**src/rtl/vec_pkg.sv**
```systemverilog
// Shared types and defaults for the vector serializer slice.
// Element type and serializer state encoding.
package vec_pkg;

    localparam int BITS_DEF = 8;
    localparam int N_DEF    = 64;

    typedef enum logic [1:0] {
        IDLE,
        STREAM,
        DONE
    } ser_state_t;

    typedef logic [BITS_DEF-1:0] elem_t;

endpackage

```
**src/rtl/vec_elem_mux.sv**
```systemverilog
// N:1 selector of one snapshot lane.
// Output is forced to zero when the selection is not valid.
module vec_elem_mux
    import vec_pkg::*;
#(
    parameter int BITS = BITS_DEF,
    parameter int N    = N_DEF,
    parameter int IW   = $clog2(N)
) (
    input  logic [BITS-1:0] snap [N-1:0],
    input  logic [IW-1:0]   sel,
    input  logic            valid,
    output logic [BITS-1:0] data
);

    always_comb begin
        data = '0;
        if (valid) begin
            data = snap[sel];
        end
    end

endmodule

```
**src/rtl/vector_serializer.sv**
```systemverilog
// Snapshots an N-lane vector on start and streams lanes 0..len-1
// one element per accepted valid/ready beat.
module vector_serializer
    import vec_pkg::*;
#(
    parameter int BITS = BITS_DEF,
    parameter int N    = N_DEF,
    parameter int LW   = $clog2(N+1)
) (
    input  logic                 clk,
    input  logic                 rst_n,
    input  logic [BITS-1:0]      vec_in [N-1:0],
    input  logic                 start,
    input  logic [LW-1:0]        len,
    output logic                 busy,
    output logic                 done,
    output logic [BITS-1:0]      out_data,
    output logic                 out_valid,
    input  logic                 out_ready,
    output logic                 out_last,
    output logic [$clog2(N)-1:0] out_index
);

    localparam int IW = $clog2(N);

    ser_state_t      state;
    ser_state_t      nstate;
    logic [IW-1:0]   idx;
    logic [LW-1:0]   cnt_len;
    logic [BITS-1:0] snap [N-1:0];

    logic [LW-1:0]   len_clamp;
    logic            last_hit;
    logic            capture;
    logic            advance;

    assign len_clamp = (len > LW'(N)) ? LW'(N) : len;
    assign last_hit  = (LW'(idx) == (cnt_len - LW'(1)));

    // Outputs decode only from registered state, never from out_ready.
    assign busy      = (state != IDLE);
    assign done      = (state == DONE);
    assign out_valid = (state == STREAM);
    assign out_last  = out_valid && last_hit;
    assign out_index = out_valid ? idx : '0;

    always_comb begin
        nstate  = state;
        capture = 1'b0;
        advance = 1'b0;
        unique case (state)
            IDLE: begin
                if (start) begin
                    capture = 1'b1;
                    nstate  = (len_clamp == '0) ? DONE : STREAM;
                end
            end
            STREAM: begin
                if (out_ready) begin
                    if (last_hit) begin
                        nstate = DONE;
                    end else begin
                        advance = 1'b1;
                    end
                end
            end
            DONE: begin
                nstate = IDLE;
            end
            default: begin
                nstate = IDLE;
            end
        endcase
    end

    always_ff @(posedge clk or negedge rst_n) begin
        if (!rst_n) begin
            state   <= IDLE;
            idx     <= '0;
            cnt_len <= '0;
            for (int i = 0; i < N; i++) begin
                snap[i] <= '0;
            end
        end else begin
            state <= nstate;
            if (capture) begin
                snap    <= vec_in;
                cnt_len <= len_clamp;
                idx     <= '0;
            end else if (advance) begin
                idx <= idx + IW'(1);
            end
        end
    end

    vec_elem_mux #(
        .BITS (BITS),
        .N    (N),
        .IW   (IW)
    ) u_mux (
        .snap  (snap),
        .sel   (idx),
        .valid (out_valid),
        .data  (out_data)
    );

endmodule

```
**config.mk**
```make
export PLATFORM = ihp-sg13g2
export DESIGN_NAME = vector_serializer
export DESIGN_NICKNAME = d
export VERILOG_FILES = /design/src/rtl/vec_pkg.sv /design/src/rtl/vec_elem_mux.sv /design/src/rtl/vector_serializer.sv
export SDC_FILE = /design/constraint.sdc
export NUM_CORES = 1
export LEC_CHECK = 0
export BUFFER_PORTS_ARGS = -buffer_cell sg13g2_buf_2
export CAP_MARGIN = 25
export CORE_MARGIN = 20
export CORE_UTILIZATION = 40
export DETAILED_ROUTE_END_ITERATION = 10
export PLACE_DENSITY_LB_ADDON = 0.1
export SLEW_MARGIN = 10
export SYNTH_ARGS = -nofsm -noshare
export SYNTH_HDL_FRONTEND = slang
export SYNTH_SLANG_ARGS = --single-unit
```
**constraint.sdc**
```tcl
create_clock -name clk -period 1.52 [get_ports clk]
set_input_delay 0.228 -clock clk [delete_from_list [all_inputs] [get_ports clk]]
set_output_delay 0.228 -clock clk [all_outputs]
set_load 0.02 [all_outputs]
```
==> results of run 1 <==
## per-stage QoR
stage | utilization, % | setup TNS (ns) | total power, mW | hold WS (ns)
global route | 51.8 | -9.36 | 42.2 | 0.00375
finish | 51.8 | -7.12 | 40.9 | 0.0790
detailed placement | 47.3 | -5.79 | 26.9 | 0.307
global placement | 47.3 | -5.68 | 26.9 | 0.307
floorplan | - | 0 | 23.1 | 0.297
CTS | 51.6 | -7.95 | 40.9 | 0.0106
## cell usage after synthesis, drive strengths merged
master	n	share of area (%)
mux2	534	21
dfrbpq	527	57
buf	149	4.3
o21ai	102	2.1
nand2b	99	2.0
mux4	85	7.2
a221oi	42	1.4
a21oi	28	0.62
nand2	27	0.43
and2	23	0.46
nor3	19	0.38
a22oi	17	0.41
nor2	17	0.27
nand3	15	0.30
nor2b	13	0.28
a21o	10	0.28
nand4	8	0.19
or2	7	0.14
or3	7	0.20
inv	5	0.064
and3	4	0.11
nor4	4	0.097
and4	1	0.032
nand3b	1	0.028
or4	1	0.032
xnor2	1	0.032
xor2	1	0.032
## layer usage
layer / share of wire, % / wire, microns / vias to the layer above / global-route usage, %
Metal3: 47 / 55600 / 157 / 18.4
Metal4: 0.61 / 721 / 2 / 0
Metal1: - / - / 8819 / -
Metal5: 0.0025 / 3 / - / 0
Metal2: 53 / 62600 / 8059 / 25.4
## worst max-delay path by stage
stage / start / end / depth (start not counted)
floorplan: idx[2] / out_data[4] / 9
global placement: idx[0] / out_data[2] / 9
detailed placement: idx[0] / out_data[2] / 9
CTS: idx[0] / out_data[3] / 9
global route: idx[0] / out_data[1] / 10
finish: idx[0] / out_data[3] / 9
## worst max-delay path, delay by kind of cell, from the launching register on
kind                   cells  cell delay, ns
flip-flops                 1            0.23
multiplexers               2            0.49
buffers and inverters      4            0.50
AO/OA/AOI/OAI              1            0.12
AND/OR/NAND/NOR            2            0.27
## power by group
group          switching (mW)  internal, mW  total, mW
clock                    4.41          9.26       13.7
combinational            3.91          4.44       8.35
sequential             0.0516          18.9       18.9
total                    8.38          32.6       40.9
## layout by cell type, fill, tap and decap left out, drive strengths merged
cell,netlist,layout
buf,149,1080
mux2,534,534
dfrbpq,527,527
o21ai,102,102
nand2b,99,99
mux4,85,85
a221oi,42,42
a21oi,28,28
nand2,27,27
and2,23,23
nor3,19,19
a22oi,17,17
nor2,17,17
nand3,15,15
nor2b,13,13
a21o,10,10
nand4,8,8
or2,7,7
or3,7,7
inv,5,6
and3,4,4
nor4,4,4
and4,1,1
xor2,1,1
xnor2,1,1
or4,1,1
nand3b,1,1
## what timing repair did
action | 4_1_cts | 5_1_grt
hold buffers | 0 | 0
pin swaps | 9 | 30
gates resized for setup | 39 | 34
setup buffers | 8 | 9
endpoints found under the setup margin | 23 | 23
## cell type report
| cell class | instances | area, sq um | area share, % |
|---|---|---|---|
| timing repair buffer | 983 | 10200 | 17.6 |
| sequential | 527 | 25800 | 44.7 |
| multi-input combinational | 1066 | 17400 | 30.1 |
| clock inverter | 1 | 5.44 | 0.00941 |
| clock buffer | 97 | 4400 | 7.61 |
| inverter | 5 | 38.1 | 0.0659 |
## cells by family (layout without fill, tap and decap cells)
| family | count (synthesis) | in the layout | synth area share, % |
|---|---|---|---|
| AOI/OAI and AO/OA | 199 | 199 | 4.72 |
| muxes | 619 | 619 | 28.7 |
| and+or+nand+nor | 246 | 246 | 4.96 |
| xor gates and xnor gates | 2 | 2 | 0.0644 |
| buffers and inverters | 154 | 1086 | 4.31 |
| DFF | 527 | 527 | 57.3 |
## state kept, by name, indices dropped and copies added, names as in the netlist
name	flops
snap	512
cnt_len	7
idx	6
state	2
==> impl_metrics.toml, run 1 <==
[run_status]
status = "complete, but fails checks"
violations = "fanout limit, setup timing"

[yosys]
synth_area_sq_um = 45100
synth_fp_nets = 2270
postSynthRegisterBits = 527
ys_seq_area_share_pct = 57.3
synth_warnings = 1
avgSynthCellArea_sq_um = 25.8
synth.distinct_cells = 34
synthCells = 1747

[clocking]
cts_max_level = 4
root_buffer = "buf_16"
clk_latency_ns = 0.34
clkTransAtPathRegs_ns = 0.03
cts_buffers = 83
cts.sinks = 527
ctsLongestPathBuffers = 3
cts_tree = "built"

[placement]
place_inst = 2566
place_congestion = 0.608
hpwl_microns = 98000
placed_area_sq_um = 52800
pre_cts_ws_ns = -0.610
port-buffer-count = 540

[finish]
n_antenna_cell = 0
syn_to_final_growth_pct = 28.3
stdcell_count = 2679
layout-drive-gt1-share_pct = 33.2
fillers = 5900
num-nets-final = 3189
fin_area_sq_um = 57800

[route]
avgRoutedWirePerCell_microns = 44.4
routed_wl_microns = 119000
dr.pass1.iters = 4
viasPerCell = 6.36
vias = 17000
drc_errors = 0
antenna_left = 0
drt-initial-drc-count = 724

[setup_path]
crit_path_end_kind = "output pin"
reg2reg_from = "idx[1]"
reg2regPathDepth = 13
critPathArrivalTime_ns = 1.96
worst-path-max-fanout = 7
ff2ff_setup_slack_ns = -0.27
slowest_delay_ns = 0.26
r2r-end = "idx[0]"
worstSetupPathType = "reg2out"
crit_required_ns = 1.29
cp-start-kind = "flop"
worst_path_max_delay_cell = "mux4_1"
path_common_cell = "buf_2"
crit_path_cell_trace = "buf_16 > buf_2 > mux4_1 > mux4_1 > nand2b_2 > nand4_1 > buf_2 > a221oi_1 > buf_2"

[sta]
drv_slew = 0
finalSetupViolCount = 17
drv_fanout = 1
fin_crit_sh_pct = 144
min_period_ns = 2.19
fmax_mhz = 457
rsz0062_at_grt = "true"
hold_viol_final = 0
skew_ns = 0.00597
fin_ws_ns = -0.670
maxSlewHeadroom_pct = 86.5
worst_slew_pin_slew_ns = 0.339

[worst_hold_path]
hold_end = "snap[190]"
min_path_cells = 2
worst_hold_path_type = "in2reg"
hp-start = "vec_in[190]"

[die]
rows = 88
num_io_pins = 541
core-area_sq_um = 112000
start_util_pct = 40.4
die_h_microns = 376
n_tap_cell = 0
die_area_sq_um = 141000
die_width_microns = 376

[run]
maxCapViolations = 0

[power_and_ir_drop]
p_leak_nw = 3830
powerDensity_nw_per_um2 = 708
peakVddDrop_mv = 10.2

[global_route]
antenna_found_initial = 0
grt_pass1_vias = 19600
track_usage_pct = 10.8
overflow = 0
grt_max_degree = 17
grt_first_pass_wirelength_microns = 168000
Note: power is estimated with default switching activity, not from simulation.
==> run 2: changes to the inputs <==
- CORE_UTILIZATION: 40 -> 56
==> run 2 against run 1 <==
  * The flow still finishes with violations (fanout limit, setup timing)
  * Via count grew 2.7%
  * Core utilization grew 21 points
  * Worst hold slack gained 0.014 ns
  * Die area shrank 26%
  * Non-clock buffer count shrank 34
  * Critical path depth grew 1
  * Setup slack gained 0.099 ns
  * First-iteration DRC count grew 19%
  * Clock power is essentially flat
  * Clock skew grew 0.0017 ns
  * Count of clock-buffer cells in the layout is the same
  * Critical endpoint is now out_data[0]
==> impl_metrics.toml, run 2 (synthesized netlist as in run 1, its figures left out) <==
[run_status]
status = "complete, but fails checks"
violations = "fanout limit, setup timing"

[die]
die_area_sq_um = 105000
die_h_microns = 324
core-area_sq_um = 79200
num_io_pins = 541
rows = 74
start_util_pct = 56.9
die_width_microns = 324
n_tap_cell = 0

[finish]
final_cell_mix = "buf_2, mux2_1, dfrbpq_1"
n_antenna_cell = 0
num-nets-final = 3155
layout-drive-gt1-share_pct = 32.7
stdcell_count = 2645
fin_area_sq_um = 57400
largest_reg_flops = 512
largest_register = "snap"
fin_util_pct = 72.5
reg_top3 = "snap (512), cnt_len (7), idx (6)"
syn_to_final_growth_pct = 27.4
layout_commonest_cell = "buf_2"

[worst_hold_path]
worst_hold_path_type = "in2reg"
min_path_cells = 2
hp-start = "vec_in[319]"

[setup_path]
critPathArrivalTime_ns = 1.86
crit_path_cell_trace = "buf_2 > buf_8 > buf_8 > buf_2 > nand2b_1 > o21ai_1 > a221oi_1 > a221oi_1 > a221oi_1 > buf_2"
cp-start-kind = "flop"
worst-path-max-fanout = 8
reg2regPathDepth = 13
crit_path_end_kind = "output pin"
cp-startpoint = "idx[0]"
worstSetupPathType = "reg2out"
slowest_delay_ns = 0.26
reg2reg_from = "idx[0]"
worst_path_max_delay_cell = "a221oi_1"
crit_required_ns = 1.29

[power_and_ir_drop]
p_sw_mw = 8.08
p_leak_nw = 1870
power_frac_clock_pct = 33.6
pwr-share-seq_pct = 47.0
powerDensity_nw_per_um2 = 702
peakVddDrop_mv = 14.3
cellInternalPower_mw = 32.2
netSwitchingFraction_pct = 20.0
comb_power_share_pct = 19.4
p_total_mw = 40.3

[clocking]
cts_tree = "built"
clkTransAtPathRegs_ns = 0.02
ctsLongestPathBuffers = 3
cts_buffers = 83
clk_latency_ns = 0.33
holdBufCountCts = 0
root_buffer = "buf_16"
cts.sinks = 527
cts_max_level = 4

[sta]
fin_ws_ns = -0.570
hold_viol_final = 0
drv_slew = 0
finalSetupViolCount = 17
rsz0062_at_grt = "true"
fin_crit_sh_pct = 138
skew_ns = 0.00771
fmax_mhz = 478
fin_worst_hold_slack_ns = 0.0926
maxSlewHeadroom_pct = 85.6
min_period_ns = 2.09
tns_ns = -5.11
drv_fanout = 1
worst_slew_pin_slew_ns = 0.362

[placement]
port-buffer-count = 540
place_congestion = 0.597
hpwl_microns = 89600
placed_area_sq_um = 52400
pre_cts_ws_ns = -0.279
place_inst = 2537

[route]
drc_errors = 0
drt-initial-drc-count = 859
dr.pass1.iters = 5
avgRoutedWirePerCell_microns = 41.4
routed_wl_microns = 110000
vias = 17500
antenna_left = 0
viasPerCell = 6.62

[global_route]
grt_max_degree = 17
use_metal4_pct = 0.286
use_metal2_pct = 31.9
metal3_usage_pct = 21.9
grt_first_pass_wirelength_microns = 155000
grt_pass1_vias = 19200
overflow = 0
grt.busiest_layer = "Metal2"
track_usage_pct = 13.3
antenna_found_initial = 0

[run]
maxCapViolations = 0
[run 2: cell count changes in the layout (fill, tap and decap cells not counted), sizes merged]
cell / change
buf: -34
[run 2: metal layers]
metal / routed length (microns) / up-vias
Metal4: 2990 / 2
Metal5: 2 / -
Metal1: - / 8738
Metal2: 56200 / 8381
Metal3: 50400 / 384
[run 2: timing repair]
item,4_1_cts,5_1_grt
gates resized for setup,53,28
pin swaps,21,27
setup buffers,5,6
setup endpoints to repair,22,22
[run 2: worst paths after layout]
| path | to | slack, ns |
|---|---|---|
| min in group asynchronous | snap[299] | 0.15 |
| worst max register to register | idx[4] | -0.11 |
| max in group asynchronous | snap[213] | 0.72 |
| worst max-delay path | out_data[0] | -0.57 |
| worst min register to register | snap[127] | 0.31 |
| worst min-delay path | snap[319] | 0.09 |
[run 2: power by group through the flow]
stage | clock network, mW | logic (mW) | registers [mW]
2_1_floorplan | 0 | 4.07 | 19.0
3_3_place_gp | 0 | 7.25 | 19.1
3_5_place_dp | 0 | 7.32 | 19.1
4_1_cts | 13.6 | 7.68 | 18.9
5_1_grt | 14.1 | 8.31 | 18.9
6_report | 13.6 | 7.83 | 18.9
[run 2: worst max-delay path, delay by kind of cell (launching register included)]
family | cells | cell delay (ns)
compound gates | 4 | 0.67
buf+inv | 5 | 0.60
flops | 1 | 0.20
simple gates | 1 | 0.05
[run 2: area by class of cell]
| class | count | area, sq um |
|---|---|---|
| flip-flops and latches | 527 | 25800 |
| fillers | 3153 | 21800 |
| multi-input cells | 1066 | 17400 |
| repair buffers | 949 | 9770 |
| clock buffers | 97 | 4400 |
| inverters | 5 | 30.8 |
| clock inverters | 1 | 5.44 |
==> run 3: changes to the inputs <==
- PLACE_DENSITY: unset -> 0.87
- PLACE_DENSITY_LB_ADDON: 0.1 -> unset
- SLEW_MARGIN: 10 -> unset
==> run 3 against run 2 <==
  * The run still ends with fanout limit, setup timing unresolved
  * Non-clock buffer count fell by 10
  * Flip-flop and latch count did not move
  * Die area did not move
  * Critical path type unchanged
  * Critical endpoint is now out_data[4]
  * Highest routed layer unchanged
==> impl_metrics.toml, run 3 (synthesized netlist as in run 1, its figures left out) <==
[run_status]
status = "complete, but fails checks"
violations = "fanout limit, setup timing"

[clocking]
root_buffer = "buf_16"
holdBufCountCts = 0
cts.sinks = 527
ctsLongestPathBuffers = 3
cts_buffers = 83
cts_max_level = 4
cts_tree = "built"
clkTransAtPathRegs_ns = 0.03
clk_latency_ns = 0.33

[global_route]
use_metal4_pct = 0.715
grt_max_degree = 17
overflow = 0
grt_first_pass_wirelength_microns = 166000
metal3_usage_pct = 22.6
track_usage_pct = 14.3
grt.busiest_layer = "Metal2"
use_metal2_pct = 35.1
grt_pass1_vias = 19500
antenna_found_initial = 0

[die]
rows = 74
num_io_pins = 541
die_width_microns = 324
die_area_sq_um = 105000
die_h_microns = 324
n_tap_cell = 0
start_util_pct = 56.9
core-area_sq_um = 79200

[route]
dr.pass1.iters = 5
routed_wl_microns = 118000
dr_wl_metal4_microns = 5990
vias = 18700
drc_errors = 0
antenna_left = 0
dr_wl_metal3_microns = 51900
drt-initial-drc-count = 1254
viasPerCell = 7.09
drt-metal2-wl_microns = 59900
avgRoutedWirePerCell_microns = 44.8

[finish]
syn_to_final_growth_pct = 26.9
largest_reg_flops = 512
stdcell_count = 2635
layout_commonest_cell = "buf_2"
layout-drive-gt1-share_pct = 32.0
largest_register = "snap"
fillers = 2869
fin_util_pct = 72.2
num-nets-final = 3145
final_cell_mix = "buf_2, mux2_1, dfrbpq_1"
n_antenna_cell = 0
reg_top3 = "snap (512), cnt_len (7), idx (6)"

[sta]
fin_crit_sh_pct = 138
fin_ws_ns = -0.575
hold_viol_final = 0
drv_slew = 0
drv_fanout = 1
skew_ns = 0.00852
finalSetupViolCount = 17
rsz0062_at_grt = "true"
fmax_mhz = 477
worst_slew_pin_slew_ns = 0.315
min_period_ns = 2.09
maxSlewHeadroom_pct = 87.5

[setup_path]
worst_path_max_delay_cell = "nor4_2"
critPathArrivalTime_ns = 1.87
ff2ff_setup_slack_ns = -0.34
crit_path_end_kind = "output pin"
path_common_cell = "buf_8"
cp-start-kind = "flop"
reg2regPathDepth = 15
worstSetupPathType = "reg2out"
crit_required_ns = 1.29
crit_buf_inv = 5
crit_path_cell_trace = "buf_8 > buf_16 > buf_8 > nor2b_2 > buf_8 > a221oi_1 > a221oi_1 > a21o_1 > nor4_2 > buf_2"
slowest_delay_ns = 0.22
worst-path-max-fanout = 6
path_depth = 10
critical-path-top-delay-family = "compound AO/OA/AOI/OAI gates"

[run]
maxCapViolations = 0

[power_and_ir_drop]
powerDensity_nw_per_um2 = 710
peakVddDrop_mv = 11.4
p_leak_nw = 1940
p_total_mw = 40.6

[placement]
place_inst = 2527
port-buffer-count = 540
hpwl_microns = 91200
pre_cts_ws_ns = -0.522
place_congestion = 0.613

[worst_hold_path]
min_path_cells = 2
worst_hold_path_type = "in2reg"
[run 3: changes by cell type in the layout (fill, tap and decap cells not counted), sizes merged]
cell,delta
buf,-10
[run 3: area by class of cell]
cell class / count / area [sq um] / area share, %
Multi-Input combinational cell: 1066 / 17400 / 30.4
Timing Repair Buffer: 939 / 9530 / 16.7
Clock inverter: 1 / 5.44 / 0.00952
Inverter: 5 / 34.5 / 0.0603
Sequential cell: 527 / 25800 / 45.2
Clock buffer: 97 / 4400 / 7.69
[run 3: worst paths after layout]
check	startpoint	end
worst max-delay path	idx[0]	out_data[4]
worst min-delay path	vec_in[71]	snap[71]
worst max register to register	idx[0]	state[1]
worst min register to register	snap[172]	snap[172]
max in group asynchronous	rst_n	snap[430]
min in group asynchronous	rst_n	snap[352]
[run 3: per-layer routing]
metal | part of all wire (%) | up-vias
Metal5 | 0.14 | -
Metal4 | 5.1 | 19
Metal3 | 44 | 782
Metal2 | 51 | 9146
Metal1 | - | 8727
[run 3: power by group]
part,total (mW),switching [mW],internal (mW)
combinational,8.05,3.84,4.21
clock,13.7,4.40,9.26
sequential,18.9,0.0510,18.9
total,40.6,8.30,32.3
[run 3: timing repair]
| action | CTS | global route |
|---|---|---|
| cloned | 0 | 0 |
| endpoints found under the setup margin | 21 | 22 |
| setup buffers | 10 | 3 |
| gates resized for setup | 55 | 11 |
| pin swaps | 35 | 13 |
[run 3: through the flow]
step	setup TNS [ns]	cell area, sq um	hold WS (ns)
finish	-6.49	57200	0.0885
CTS	-6.26	57100	0.0350
global route	-8.33	57200	0.0265
detailed placement	-3.43	52200	0.308
global placement	-3.59	52200	0.307
floorplan	0	45100	0.297
